[config.mk]
export PLATFORM = ihp-sg13g2
export DESIGN_NAME = adc_frame_sequencer_flat
export DESIGN_NICKNAME = d
export VERILOG_FILES = /design/src/rtl/adc_frame_sequencer_if.sv /design/src/rtl/adc_frame_sequencer.sv /design/src/flat_wrapper.sv
export SDC_FILE = /design/constraint.sdc
export NUM_CORES = 1
export LEC_CHECK = 0
export BUFFER_PORTS_ARGS = -buffer_cell sg13g2_buf_1
export CORE_UTILIZATION = 40
export DETAILED_ROUTE_END_ITERATION = 10
export PLACE_DENSITY = 0.61
export SKIP_LAST_GASP = 1
export SYNTH_ARGS = -nofsm -noshare
export SYNTH_HDL_FRONTEND = slang
export SYNTH_SLANG_ARGS = --single-unit
[constraint.sdc]
create_clock -name clk -period 1.59 [get_ports clk]
set_input_delay 0.0795 -clock clk [delete_from_list [all_inputs] [get_ports clk]]
set_output_delay 0.0795 -clock clk [all_outputs]
set_load 0.03 [all_outputs]
[src/rtl/adc_frame_sequencer_if.sv]
// rtl/adc_frame_sequencer_if.sv - control, capture and result signals of the ADC frame sequencer
interface adc_frame_sequencer_if;
   logic        enable;
   logic        start;
   logic [11:0] adc_bus;
   logic        spi_clock;
   logic        adc_ss;
   logic [11:0] sample;
   logic        sample_valid;
   logic        busy;
   logic [15:0] frame_count;

   modport master (
      input  enable, start, adc_bus,
      output spi_clock, adc_ss, sample, sample_valid, busy, frame_count
   );

   modport slave (
      output enable, start, adc_bus,
      input  spi_clock, adc_ss, sample, sample_valid, busy, frame_count
   );
endinterface

[src/rtl/adc_frame_sequencer.sv]
// rtl/adc_frame_sequencer.sv - SPI clock divider and ADC select framing with sample latch
// One frame: SETUP, 16 SPI clocks, HOLD, LATCH, a flush clock with select high, then a quiet gap.
module adc_frame_sequencer #(
   parameter int CLK_DIV     = 25,
   parameter int IDLE_CYCLES = 50,
   parameter int FREE_RUN    = 1
) (
   input  logic                  clk,
   input  logic                  rst,
   adc_frame_sequencer_if.master bus
);
   localparam int SPAN = (CLK_DIV > IDLE_CYCLES) ? CLK_DIV : IDLE_CYCLES;
   localparam int CW   = $clog2(SPAN + 1);
   localparam logic [CW-1:0] DIV_LAST  = CW'(CLK_DIV - 1);
   localparam logic [CW-1:0] GAP_LAST  = CW'((IDLE_CYCLES > 0) ? IDLE_CYCLES - 1 : 0);
   localparam logic [4:0]    LAST_EDGE = 5'd16;

   typedef enum logic [2:0] {IDLE, SETUP, SHIFT, HOLD, LATCH, FLUSH, GAP} state_t;

   state_t        state, state_nx;
   logic [CW-1:0] cnt, cnt_nx;
   logic [4:0]    edge_cnt, edge_cnt_nx;
   logic          spi, spi_nx;
   logic          ss_r;
   logic [11:0]   sample_r;
   logic          valid_r;
   logic          busy_r;
   logic          discard;
   logic [15:0]   frame_count_r;
   logic          div_done;

   assign div_done = (cnt == DIV_LAST);

   always_comb begin
      state_nx    = state;
      cnt_nx      = cnt + CW'(1);
      edge_cnt_nx = edge_cnt;
      spi_nx      = 1'b0;
      case (state)
         IDLE: begin
            cnt_nx = '0;
            if (bus.enable && (FREE_RUN != 0 || bus.start)) state_nx = SETUP;
         end
         SETUP: begin
            if (div_done) begin
               state_nx    = SHIFT;
               cnt_nx      = '0;
               spi_nx      = 1'b1;
               edge_cnt_nx = 5'd1;
            end
         end
         SHIFT: begin
            spi_nx = spi;
            if (div_done) begin
               cnt_nx = '0;
               if (spi) begin
                  spi_nx = 1'b0;
               end else if (edge_cnt == LAST_EDGE) begin
                  state_nx = HOLD;
               end else begin
                  spi_nx      = 1'b1;
                  edge_cnt_nx = edge_cnt + 5'd1;
               end
            end
         end
         HOLD: begin
            if (div_done) begin
               state_nx = LATCH;
               cnt_nx   = '0;
            end
         end
         LATCH: begin
            state_nx = FLUSH;
            cnt_nx   = '0;
            spi_nx   = 1'b1;
         end
         // Rising edge with select high lets the capture stage clear its bit counter.
         FLUSH: begin
            spi_nx = spi;
            if (div_done) begin
               cnt_nx = '0;
               if (spi) spi_nx = 1'b0;
               else     state_nx = (IDLE_CYCLES == 0) ? IDLE : GAP;
            end
         end
         GAP: begin
            if (cnt == GAP_LAST) begin
               state_nx = IDLE;
               cnt_nx   = '0;
            end
         end
         default: state_nx = IDLE;
      endcase
   end

   always_ff @(posedge clk or posedge rst) begin
      if (rst) begin
         state         <= IDLE;
         cnt           <= '0;
         edge_cnt      <= '0;
         spi           <= 1'b0;
         ss_r          <= 1'b1;
         sample_r      <= '0;
         valid_r       <= 1'b0;
         busy_r        <= 1'b0;
         discard       <= 1'b1;
         frame_count_r <= '0;
      end else begin
         state    <= state_nx;
         cnt      <= cnt_nx;
         edge_cnt <= edge_cnt_nx;
         spi      <= spi_nx;
         ss_r     <= !(state_nx inside {SETUP, SHIFT, HOLD});
         busy_r   <= (state_nx != IDLE);
         valid_r  <= 1'b0;
         // Outputs are registered from the next state so LATCH effects appear in the LATCH cycle.
         if (state_nx == LATCH) begin
            frame_count_r <= frame_count_r + 16'd1;
            discard       <= 1'b0;
            if (!discard) begin
               sample_r <= bus.adc_bus;
               valid_r  <= 1'b1;
            end
         end
      end
   end

   assign bus.spi_clock    = spi;
   assign bus.adc_ss       = ss_r;
   assign bus.sample       = sample_r;
   assign bus.sample_valid = valid_r;
   assign bus.busy         = busy_r;
   assign bus.frame_count  = frame_count_r;
endmodule

[src/flat_wrapper.sv]
// flat-port wrapper written by rule: the top's interface ports become plain ports
module adc_frame_sequencer_flat 
#(
   parameter int CLK_DIV     = 25,
   parameter int IDLE_CYCLES = 50,
   parameter int FREE_RUN    = 1
)
  (clk, rst, bus_enable, bus_start, bus_adc_bus, bus_spi_clock, bus_adc_ss, bus_sample, bus_sample_valid, bus_busy, bus_frame_count);
  adc_frame_sequencer_if bus_i ();
  input  logic clk;
  input  logic rst;
  input wire logic [$bits(bus_i.enable)-1:0] bus_enable;
  input wire logic [$bits(bus_i.start)-1:0] bus_start;
  input wire logic [$bits(bus_i.adc_bus)-1:0] bus_adc_bus;
  output wire logic [$bits(bus_i.spi_clock)-1:0] bus_spi_clock;
  output wire logic [$bits(bus_i.adc_ss)-1:0] bus_adc_ss;
  output wire logic [$bits(bus_i.sample)-1:0] bus_sample;
  output wire logic [$bits(bus_i.sample_valid)-1:0] bus_sample_valid;
  output wire logic [$bits(bus_i.busy)-1:0] bus_busy;
  output wire logic [$bits(bus_i.frame_count)-1:0] bus_frame_count;
  assign bus_i.enable = bus_enable;
  assign bus_i.start = bus_start;
  assign bus_i.adc_bus = bus_adc_bus;
  assign bus_spi_clock = bus_i.spi_clock;
  assign bus_adc_ss = bus_i.adc_ss;
  assign bus_sample = bus_i.sample;
  assign bus_sample_valid = bus_i.sample_valid;
  assign bus_busy = bus_i.busy;
  assign bus_frame_count = bus_i.frame_count;
  adc_frame_sequencer #(.CLK_DIV(CLK_DIV), .IDLE_CYCLES(IDLE_CYCLES), .FREE_RUN(FREE_RUN)) u_core (.clk(clk), .rst(rst), .bus(bus_i));
endmodule
---- Word level (Yosys, flattened, before mapping) ----
Index checks and enable logic that the tools add are counted.
operators by class
  $add $sub $neg .......................... 3
  eq/ne operators ......................... 18
  mux-type cells .......................... 26
  bitwise gates (word level) .............. 1
  reductions and logical operators ........ 10
operators by type and width
  cell                                                                      number
  3-bit two-way mux                                                         9
  3-bit one-hot mux with 7 select lines                                     1
  5-bit two-way mux                                                         4
  6-bit one-hot mux with 3 select lines                                     1
  16-bit by 1-bit adder with 16-bit output (second input constant)          1
  3-bit by 2-bit == test with 1-bit output (second input constant)          4
  3-bit == test (second input constant)                                     4
  6-bit two-way mux                                                         2
  5-bit one-hot mux with 2 select lines                                     1
  1-bit two-way mux                                                         7
  6-bit by 1-bit adder with 6-bit output (second input constant)            1
  3-bit by 1-bit == test with 1-bit output (second input constant)          2
  6-bit by 5-bit == test with 1-bit output (second input constant)          1
  6-bit == test (second input constant)                                     1
  2-bit by 1-bit inequality test with 1-bit output (second input constant)  3
  3-bit nonzero test                                                        2
  5-bit by 1-bit adder with 5-bit output (second input constant)            1
  5-bit == test (second input constant)                                     1
  5-bit AND reduction                                                       1
  2-bit inequality test (second input constant)                             2
  1-bit one-hot mux with 4 select lines                                     1
  2-bit AND reduction                                                       2
  4-bit OR reduction                                                        1
  3-bit logical NOT                                                         1
  4 further kinds                                                           4
word-level totals
  register bits ........................... 47
  bits of input ports ..................... 16
  output and inout bits ................... 32

---- Depth between registers and ports, before layout ----
Gate-level depths: netlist of the first run.
  depth in word-level cells ............... 8
  gate-level depth with buffers ........... 6
  depth with buffers taken out ............ 5

---- Worst setup path after synthesis of the first run ----
OpenSTA, ideal clock, no wires.
  kind .................................... register -> register
  start point ............................. register u_core.cnt[1]
  end point ............................... register u_core.frame_count_r[11] (netlist: u_core.bus.frame_count[11])
  setup time .............................. 126 ps
  arrival time ............................ 1,172 ps
  data required time ...................... 1,464 ps
  setup slack ............................. 292 ps
  cell stages (with the launch flop) ...... 6
  path buffers ............................ 0
  period minus slack after synthesis ...... 1,298 ps
  path through ............................ dfrbpq_1 > nand2b_2 > or4_1 > nor4_2 > nand4_1 > xnor2_1
between the ends
  cells in the longest elaborated chain, start to end .. 4
  elaborated cells on any way between the ends .. 9
RTL lines
  item                                                                       line                                                  text
  from (decl)                                                                adc_frame_sequencer.sv:21                             logic [CW-1:0] cnt, cnt_nx;
  from (signal assigned)                                                     adc_frame_sequencer.sv:110                            cnt <= cnt_nx;
  6-bit == test or 6-bit by 5-bit == test with 1-bit output (tied branches)  adc_frame_sequencer.sv:87, adc_frame_sequencer.sv:32
  3-bit two-way mux (on tied branches)                                       --
  3-bit one-hot mux with 7 select lines (*)                                  adc_frame_sequencer.sv:39                             case (state)
  3-bit == test (*)                                                          adc_frame_sequencer.sv:117                            if (state_nx == LATCH) begin
  to (signal assigned)                                                       adc_frame_sequencer.sv:118                            frame_count_r <= frame_count_r + 16'd1;
  to (decl)                                                                  adc_frame_sequencer.sv:29                             logic [15:0] frame_count_r;
Every way passes the cells marked *; elsewhere a longest branch is shown, timed or not.
A chain may end at the register's enable or synchronous reset.

---- Final worst setup path of the first run ----
  start point ............................. register u_core.cnt[0]
  end point ............................... register u_core.frame_count_r[11] (netlist: u_core.bus.frame_count[11])
Same word-level chain as after synthesis.

==> key figures, run 1 <==
Outcome
  – Status: finished, final reports clean

CTS
  – Root Driver: buf_4
  – Clock buffer depth: 2
  – CTS Hold Bufs: 0
  – Num CTS Buffers: 9
  – Clock Latency Late Sink: ~0.23 ns
  – CTS tree: done
  – CTS clk-pin slew, worst paths: ~0.05 ns
  – Post-CTS Setup Bufs: 0
  – CTS H-tree depth: 3
  – Sink Count: 47
  – Post-cts resize count: 0

Logic synthesis
  – Top FF cell, synth: dfrbpq_1
  – Multiplexer share of the synthesized area: 0.0561
  – Yosys reg bits: 47
  – Syn nets: 211
  – Sequential fraction of the synthesis area: 0.593
  – Syn. warnings: 1
  – Yosys cell types: 29
  – Avg Synthesized Cell Area: about 20 sq um
  – Synthesized-area fraction occupied by and/or/nand/nor cells: 0.193
  – Cell area after synthesis: between 3000 and 4000 sq um
  – Xor/xnor share of the synthesized area: 0.0822
  – Leading area contributor after synthesis: dfrbpq_1
  – Compound-Gate Fraction of Synth Area: 0.0514
  – Largest family of logic cells by synthesized area: simple AND/OR/NAND/NOR gates
  – Synth area leaders: dfrbpq_1, xnor2_1, mux2_1, nor2_1, nand2_1
  – Cells after Synth: 195
  – Yosys top cell area share: 0.593

STA
  – Max-fanout violation count: 0
  – Final Setup Violations: 0
  – Setup TNS: 0 ns
  – Fmax: 713 MHz
  – Final Hold Viols: 0
  – Clock skew: ~0.0047 ns
  – Fin crit share: 0.882
  – RSZ-0062 raised after global routing: no
  – Tmin final: 1.40 ns
  – Final hold slack: 0.0379 ns
  – Final Max Slew Viols: 0
  – Relative slew slack: 0.855
  – Worst-Margin Slew: approximately 0.36 ns

Setup path
  – Critical Path End Type: flop
  – Reg-to-Reg Start: u_core.cnt[0]$_DFF_PP0_
  – CP Launch Type: flop
  – CP startpoint: u_core.cnt[0]$_DFF_PP0_
  – Crit path DAT: 1.52 ns
  – Type of the worst setup path: flop to flop
  – CP required: ~1.7 ns
  – Crit-path cells: nand2b_2 -> or4_1 -> nor4_2 -> buf_2 -> nand4_1 -> xnor2_1
  – CP Max Fanout: 7
  – Critical path's slowest cell: or4_1
  – CP peak stage delay: between 0.2 and 0.25 ns

Floorplan
  – Core area: 9250 sq um
  – DIE HEIGHT: 134 um
  – Die Wd: 134 um
  – I/O pin count: 48
  – TAP cells: 0
  – Die area: 17800 sq um
  – Starting Density: 0.420
  – Num rows: 25

GRT
  – Largest net degree at the start of global routing: 9
  – Total global routing overflow: 0
  – First-pass GRT wire length: 10300 um
  – Initial antenna violation count: 0
  – Global-route usage over all layers: 0.0528
  – Vias in the first global route: 1692

Placed design
  – Dpl cell area: ~4300 sq um
  – HPWL after DPL: 5030 um
  – Port Buf Inserts: 46
  – Final GP Congestion: 0.484

Layout
  – Final Net Count: 278
  – Syn-to-layout area delta: 14.0%
  – Final Instance Area: 4430 sq um
  – # fillers: 543
  – Layout cell share with drive strength beyond 1: 0.0613
  – Layout Utilization: 0.479
  – Diode count: 0

Route
  – Post-DRT Antenna Nets: 0
  – DR vias: 1568
  – Avg WL per Cell: 24.8 um
  – Vias per cell: approximately 6
  – DRT iter0 DRCs: between 100 and 150
  – 1st-pass router iterations: 4
  – DRC viols: 0
  – WL final: 6480 um

Min path
  – Hold Crit Class: primary input to flop
  – Worst hold path startpoint: bus_adc_bus[2]

Power and ir drop
  – PwrDens: 635 nW/um^2
  – Leak: 0.320 uW
  – VDD IR max: 6.48 mV
  – Tot Pwr: between 2000 and 3000 uW

Run
  – Max-cap violations: 0
==> layout by cell type (no fill, tap or decap), drive strengths merged <==
cell type,Yosys,final
nor2,16,16
mux2,12,12
and2,6,6
nand4,6,6
nand2b,4,4
nor3,4,4
nor4,8,8
or4,2,2
a221oi,1,1
xor2,5,5
nand2,15,15
nor2b,1,1
or3,1,1
nand3b,1,1
or2,2,2
inv,10,11
xnor2,17,17
o21ai,6,6
and4,2,2
nand3,10,10
a22oi,3,3
and3,1,1
dfrbpq,47,47
a21oi,8,8
buf,5,70
a21o,2,2
==> through the flow <==
step           std cells  setup slack [ns]
2_1_floorplan        195             0.292
3_3_place_gp         251             0.219
3_5_place_dp         251             0.190
4_1_cts              261             0.190
5_1_grt              261            0.0886
6_report             261             0.188
==> cell families after synthesis <==
family	Yosys count
multiplexers	12
flip-flops	47
AO/OA/AOI/OAI	20
XOR/XNOR	22
AND/OR/NAND/NOR	79
buffers and inverters	15
==> state kept, by name (all words and copies together), names as in the netlist <==
name,flops
u_core.cnt,6
u_core.bus.frame_count,16
u_core.bus.sample,12
u_core.bus.busy,1
u_core.bus.sample_valid,1
u_core.bus.adc_ss,1
u_core.state,3
u_core.bus.spi_clock,1
u_core.edge_cnt,5
u_core.discard,1
==> critical path: cells and delay by family (launching register included) <==
kind                      cells  cell delay [ns]
and+or+nand+nor               4             0.77
DFF                           1             0.23
buffers and inverters         1             0.17
xor gates and xnor gates      1             0.12
==> power breakdown <==
group,internal [uW],switching (uW)
sequential,1790,109
combinational,189,266
clock,210,242
total,2190,617
==> synth_stat cells, types with 2 or more instances <==
master and number:
dfrbpq_1 47, xnor2_1 17, nor2_1 16, nand2_1 15
mux2_1 12, inv_1 10, nand3_1 10, a21oi_1 8
and2_1 6, nand4_1 6, nor4_1 6, o21ai_1 6
xor2_1 5, nor3_1 4, a22oi_1 3, buf_1 3
a21o_1 2, and4_1 2, buf_2 2, nand2b_1 2
nand2b_2 2, nor4_2 2, or2_1 2, or4_1 2
==> routing by layer <==
metal / wire length [um] / vias to the layer above / track usage
Metal1: - / 844 / -
Metal2: 3500 / 709 / 0.133
Metal3: 2930 / 15 / 0.0838
Metal4: 55 / 0 / 0
Metal5: 0 / - / 0
==> area by class of cell <==
class                           count  area (sq um)  share of cell area
Multi-Input combinational cell    133          1490               0.336
Inverter                           10          54.4              0.0123
Clock inverter                      1          5.44             0.00123
Timing Repair Buffer               61           448               0.101
Clock buffer                        9           131              0.0295
Sequential cell                    47          2300               0.520
==> path summary, 6_finish.rpt <==
path	endpoint	depth (start not counted)	slack (ns)
setup / recovery	u_core.bus.frame_count[11]$_DFFE_PP0P_	6	0.19
hold / removal	u_core.bus.sample[2]$_DFFE_PP0P_	2	0.04
setup reg to reg	u_core.bus.frame_count[11]$_DFFE_PP0P_	6	0.19
hold reg to reg	u_core.bus.sample_valid$_DFF_PP0_	1	0.29
max in group asynchronous	u_core.bus.frame_count[6]$_DFFE_PP0P_	4	0.98
min in group asynchronous	u_core.bus.frame_count[13]$_DFFE_PP0P_	2	0.18
Note: power is estimated with default switching activity, not from simulation.
==> inputs of run 2 (changes only) <==
==> constraint.sdc (replaced) <==
create_clock -name clk -period 1.48 [get_ports clk]
set_input_delay 0.074 -clock clk [delete_from_list [all_inputs] [get_ports clk]]
set_output_delay 0.074 -clock clk [all_outputs]
set_load 0.03 [all_outputs]
==> run 2 against run 1 <==
Against the previous run:
- via count rose by 1.3%
- non-clock buffer count rose by 5
- critical path depth rose by 1
- sequential share of layout area fell by 0.42 points
- setup slack got worse by 0.068 ns
- sequential power rose by 7%
- first-iteration DRC count fell by 33%
- global-route usage barely moved
- core utilization rose by 0.39 points
- final area rose by 0.82%
- critical path type unchanged
- critical endpoint is now u_core.bus.frame_count[8]$_DFFE_PP0P_
- largest power group unchanged
==> key figures, run 2 (synthesis results as in run 1) <==
Outcome
  – Status: finished, final reports clean

Setup path
  – CP required: between 1.5 and 2 ns
  – CP Launch Type: flop
  – Type of the worst setup path: flop to flop
  – CP Max Fanout: 8
  – Crit-path cells: nand2b_2 -> or4_1 -> nor4_2 -> buf_2 -> buf_1 -> nand3_1 -> xnor2_1
  – Crit path DAT: around 1.5 ns
  – CP peak stage delay: 0.26 ns
  – Critical path's slowest cell: or4_1
  – Critical Path End Type: flop

GRT
  – Largest net degree at the start of global routing: 9
  – Global-route usage over all layers: 0.0526
  – Initial antenna violation count: 0
  – Total global routing overflow: 0
  – Vias in the first global route: 1722
  – First-pass GRT wire length: 10400 um

Power and ir drop
  – Switching power total: about 670 uW
  – VDD IR max: 4.61 mV
  – Clock power share: 0.159
  – PwrDens: between 600 and 700 nW/um^2
  – Int Pwr: 2370 uW
  – Share of total power in combinational logic: 0.173
  – Sequential Power Share: 0.668
  – Tot Pwr: 3040 uW
  – Leak: between 0.3 and 0.4 uW
  – Switching Fraction: 0.220

Route
  – 1st-pass router iterations: 3
  – Metal4 wire length: 41 um
  – DR vias: 1588
  – DRC viols: 0
  – WL final: 6410 um
  – Avg WL per Cell: 24.1 um
  – Highest Signal Layer: Metal4
  – Post-DRT Antenna Nets: 0
  – Metal3 WL: 2810 um
  – DRT Metal2 WL: 3560 um
  – Vias per cell: 5.97
  – DRT iter0 DRCs: 82

Layout
  – Layout cell share with drive strength beyond 1: 0.0602
  – Syn-to-layout area delta: 14.9%
  – Most frequent cells in the layout: buf_1, dfrbpq_1, xnor2_1
  – Seq. cell area: 2300 sq um
  – Commonest non-fill, non-tap cell in the layout: buf_1
  – Diode count: 0
  – Max reg flops: 16
  – Final Net Count: 283
  – # fillers: about 540
  – Multi-input gate area: ~1500 sq um

Placed design
  – Port Buf Inserts: 46
  – Final GP Congestion: 0.481
  – Pre-CTS WS: 0.137 ns
  – HPWL after DPL: 5030 um

STA
  – Worst-Margin Slew: 0.382 ns
  – Fin crit share: 0.919
  – Setup TNS: 0 ns
  – Final Max Slew Viols: 0
  – Tmin final: about 1.4 ns
  – Clock skew: between 0.002 and 0.003 ns
  – RSZ-0062 raised after global routing: no
  – Fmax: 735 MHz
  – Relative slew slack: 0.848
  – Final hold slack: 0.0292 ns
  – PnR worst setup slack: between 0.1 and 0.15 ns
  – Final Setup Violations: 0
  – Final Hold Viols: 0
  – Max-fanout violation count: 0

CTS
  – Post-CTS Setup Bufs: 0
  – Num CTS Buffers: 9
  – CTS H-tree depth: 3
  – CTS clk-pin slew, worst paths: 0.05 ns
  – Clock Latency Late Sink: 0.23 ns
  – Clock buffer depth: 2
  – Sink Count: 47
  – Post-cts resize count: 0
  – CTS tree: done
  – Root Driver: buf_4
  – CTS Hold Bufs: 0

Floorplan
  – DIE HEIGHT: 134 um
  – TAP cells: 0
  – I/O pin count: 48
  – Die Wd: 134 um
  – Die area: roughly 18000 sq um
  – Starting Density: 0.420
  – Num rows: 25
  – Core area: 9250 sq um

Min path
  – Hold Crit Class: primary input to flop

Run
  – Max-cap violations: 0
-- run 2: layer usage --
layer / vias to the layer above / GRT usage
Metal1: 859 / -
Metal2: 721 / 0.136
Metal3: 8 / 0.0810
Metal4: 0 / 0
Metal5: - / 0
-- run 2: worst paths after layout --
| check | from | depth (start not counted) | slack [ns] | to |
|---|---|---|---|---|
| worst min register to register | u_core.bus.frame_count[11]$_DFFE_PP0P_ | 1 | 0.30 | u_core.bus.frame_count[11]$_DFFE_PP0P_ |
| worst max-delay path | u_core.cnt[1]$_DFF_PP0_ | 7 | 0.12 | u_core.bus.frame_count[8]$_DFFE_PP0P_ |
| max in group asynchronous | rst | 4 | 0.94 | u_core.bus.sample[7]$_DFFE_PP0P_ |
| worst max register to register | u_core.cnt[1]$_DFF_PP0_ | 7 | 0.12 | u_core.bus.frame_count[8]$_DFFE_PP0P_ |
| min in group asynchronous | rst | 2 | 0.09 | u_core.bus.frame_count[13]$_DFFE_PP0P_ |
| worst min-delay path | bus_adc_bus[0] | 2 | 0.03 | u_core.bus.sample[0]$_DFFE_PP0P_ |
-- run 2: cell type report --
class                      instances  area share
clock buffer                       9      0.0293
clock inverter                     1     0.00122
inverter                          10      0.0122
multi-input combinational        133       0.333
sequential                        47       0.516
timing repair buffer              66       0.108
-- run 2: stage by stage --
stage	cells	utilization	area, sq um
final	266	0.483	4470
after CTS	266	0.483	4470
after global placement	256	0.468	4330
after detailed placement	256	0.468	4330
after floorplan	195	-	3880
after global routing	266	0.483	4470
-- run 2: power by group through the flow --
stage / clock network, uW / registers [uW] / logic, uW
6_report: 483 / 2030 / 524
5_1_grt: 543 / 2040 / 592
4_1_cts: 503 / 2030 / 525
3_5_place_dp: 0 / 2050 / 522
3_3_place_gp: 0 / 2040 / 518
2_1_floorplan: 0 / 2080 / 334
-- run 2: critical path, delay by kind of cell (launching register included) --
kind / cells / cell delay (ns)
and+or+nand+nor: 4 / 0.67
buffers and inverters: 2 / 0.26
DFF: 1 / 0.22
xor gates and xnor gates: 1 / 0.10
==> inputs of run 3 (changes only) <==
--- a/config.mk
+++ b/config.mk
@@ -6,6 +6,7 @@
 export NUM_CORES = 1
 export LEC_CHECK = 0
 export BUFFER_PORTS_ARGS = -buffer_cell sg13g2_buf_1
+export CORE_ASPECT_RATIO = 1.5
 export CORE_UTILIZATION = 40
 export DETAILED_ROUTE_END_ITERATION = 10
 export PLACE_DENSITY = 0.61
==> run 3 against run 2 <==
Against the previous run:
- non-clock buffer count rose by 3
- clock power up 2%
- cell count rose by 1.1%
- power rose by 0.41%
- clock-buffer cell count stayed put
- critical path depth decreased by 1
- sequential power is essentially flat
- first-iteration DRC count is 17% lower
- sequential share of layout area down 0.23 points
- global-route usage about the same
- register-to-register slack about the same
==> key figures, run 3 (synthesis results as in run 1) <==
STA
  – Relative slew slack: 0.845
  – Final Hold Viols: 0
  – Fmax: 727 MHz
  – Final hold slack: 0.0362 ns
  – Final Max Slew Viols: 0
  – Tmin final: about 1.4 ns
  – Clock skew: between 0.006 and 0.007 ns
  – RSZ-0062 raised after global routing: no
  – Final Setup Violations: 0
  – Worst-Margin Slew: 0.388 ns
  – Fin crit share: 0.929
  – Setup TNS: 0 ns
  – Max-fanout violation count: 0

GRT
  – Total global routing overflow: 0
  – Global-route usage over all layers: 0.0529
  – Initial antenna violation count: 0
  – First-pass GRT wire length: 10400 um
  – Largest net degree at the start of global routing: 9
  – GR Layer Usage Metal2: 0.145
  – Global route hottest layer: Metal2
  – Metal4 Use GR: 0
  – Metal3 usage: 0.0768
  – Vias in the first global route: 1671

Setup path
  – Reg-to-reg slack, setup: between 0.1 and 0.15 ns
  – CP Max Fanout: 7
  – Reg-to-Reg Start: u_core.state[1]$_DFF_PP0_
  – CP required: 1.58 ns
  – CP Launch Type: flop
  – Critical path's slowest cell: nor4_1
  – Crit path DAT: 1.48 ns
  – Worst R2R End: u_core.edge_cnt[4]$_DFFE_PP0P_
  – CP peak stage delay: 0.30 ns
  – Critical Path End Type: flop
  – CP startpoint: u_core.state[1]$_DFF_PP0_
  – Critical Path End: u_core.edge_cnt[4]$_DFFE_PP0P_
  – Crit-path cells: buf_1 -> or2_1 -> nand4_1 -> nor4_1 -> a21o_1 -> a21oi_1
  – Type of the worst setup path: flop to flop
  – Register-to-Register Path Depth: 6

Placed design
  – HPWL after DPL: 5150 um
  – Port Buf Inserts: 46
  – Dpl cell area: about 4300 sq um
  – Placed cell count: 259
  – Final GP Congestion: 0.495

Route
  – DRT iter0 DRCs: 68
  – Metal4 wire length: between 100 and 150 um
  – Vias per cell: 5.93
  – Post-DRT Antenna Nets: 0
  – Metal3 WL: ~2800 um
  – 1st-pass router iterations: 4
  – WL final: 6430 um
  – DRT Metal2 WL: about 3500 um
  – DRC viols: 0
  – Avg WL per Cell: 23.9 um
  – DR vias: 1596

Run
  – Max-cap violations: 0

CTS
  – Post-cts resize count: 0
  – CTS tree: done
  – Clock buffer depth: 2
  – CTS H-tree depth: 3
  – CTS clk-pin slew, worst paths: 0.05 ns
  – Num CTS Buffers: 9
  – Post-CTS Setup Bufs: 0
  – Root Driver: buf_4
  – Clock Latency Late Sink: 0.23 ns
  – CTS Hold Bufs: 0
  – Sink Count: between 40 and 50

Power and ir drop
  – Leak: roughly 0.32 uW
  – Switching power total: roughly 680 uW
  – Share of total power in combinational logic: 0.171
  – Switching Fraction: 0.223
  – Sequential Power Share: 0.667
  – Clock power share: 0.162
  – VDD IR max: 4.76 mV
  – Tot Pwr: 3050 uW
  – Int Pwr: 2370 uW
  – PwrDens: 679 nW/um^2

Layout
  – Final Instance Count excl. Fillers: between 200 and 300
  – Most frequent cells in the layout: buf_1, dfrbpq_1, xnor2_1
  – Diode count: 0
  – Syn-to-layout area delta: 15.5%
  – Max reg flops: 16
  – Commonest non-fill, non-tap cell in the layout: buf_1
  – Final Net Count: 286
  – Final Instance Area: 4490 sq um
  – Layout cell share with drive strength beyond 1: 0.0558

Floorplan
  – Die area: roughly 18000 sq um
  – Core area: 9390 sq um
  – DIE HEIGHT: 156 um
  – I/O pin count: 48
  – TAP cells: 0
  – Die Wd: between 100 and 150 um
  – Starting Density: 0.414
  – Num rows: 31

Min path
  – Hold Crit Class: primary input to flop

Outcome
  – Status: finished, final reports clean
## run 3: cell types whose count changed in the layout (fill, tap and decap cells not counted)
cell	delta
buf_1	+4
buf_2	-1
## run 3: worst min-delay path by stage
stage,startpoint,endpoint,cells past startpoint
after detailed placement,bus_adc_bus[7],u_core.bus.sample[7]$_DFFE_PP0P_,2
after global routing,bus_adc_bus[11],u_core.bus.sample[11]$_DFFE_PP0P_,2
after CTS,bus_adc_bus[11],u_core.bus.sample[11]$_DFFE_PP0P_,2
after global placement,bus_adc_bus[8],u_core.bus.sample[8]$_DFFE_PP0P_,2
final,bus_adc_bus[11],u_core.bus.sample[11]$_DFFE_PP0P_,2
after floorplan,bus_adc_bus[0],u_core.bus.sample[0]$_DFFE_PP0P_,1
## run 3: metrics by stage
step | util | setup slack, ns
final | 0.477 | 0.105
after floorplan | - | 0.182
after CTS | 0.477 | 0.0981
after detailed placement | 0.463 | 0.103
after global placement | 0.463 | 0.152
after global routing | 0.477 | 0.00541
## run 3: worst max-delay path, delay by kind of cell (launching register included)
| family | cells | cell delay (ns) |
|---|---|---|
| AOI/OAI and AO/OA | 2 | 0.24 |
| and+or+nand+nor | 3 | 0.60 |
| buffers and inverters | 1 | 0.17 |
| DFF | 1 | 0.24 |
## run 3: power groups by stage
stage | logic [uW] | clock network (uW) | registers, uW
2_1_floorplan | 334 | 0 | 2080
3_3_place_gp | 516 | 0 | 2050
3_5_place_dp | 527 | 0 | 2050
4_1_cts | 527 | 505 | 2030
5_1_grt | 583 | 547 | 2050
6_report | 521 | 493 | 2030
## run 3: final cells by class
| cell class | count | area, sq um |
|---|---|---|
| fillers | 569 | 4910 |
| flip-flops and latches | 47 | 2300 |
| multi-input cells | 133 | 1490 |
| repair buffers | 69 | 504 |
| clock buffers | 9 | 131 |
| inverters | 10 | 54.4 |
| clock inverters | 1 | 5.44 |
## run 3: routing by layer
metal | share of wire | vias up
Metal1 | - | 869
Metal4 | 0.023 | 0
Metal5 | 0 | -
Metal2 | 0.55 | 704
Metal3 | 0.43 | 23
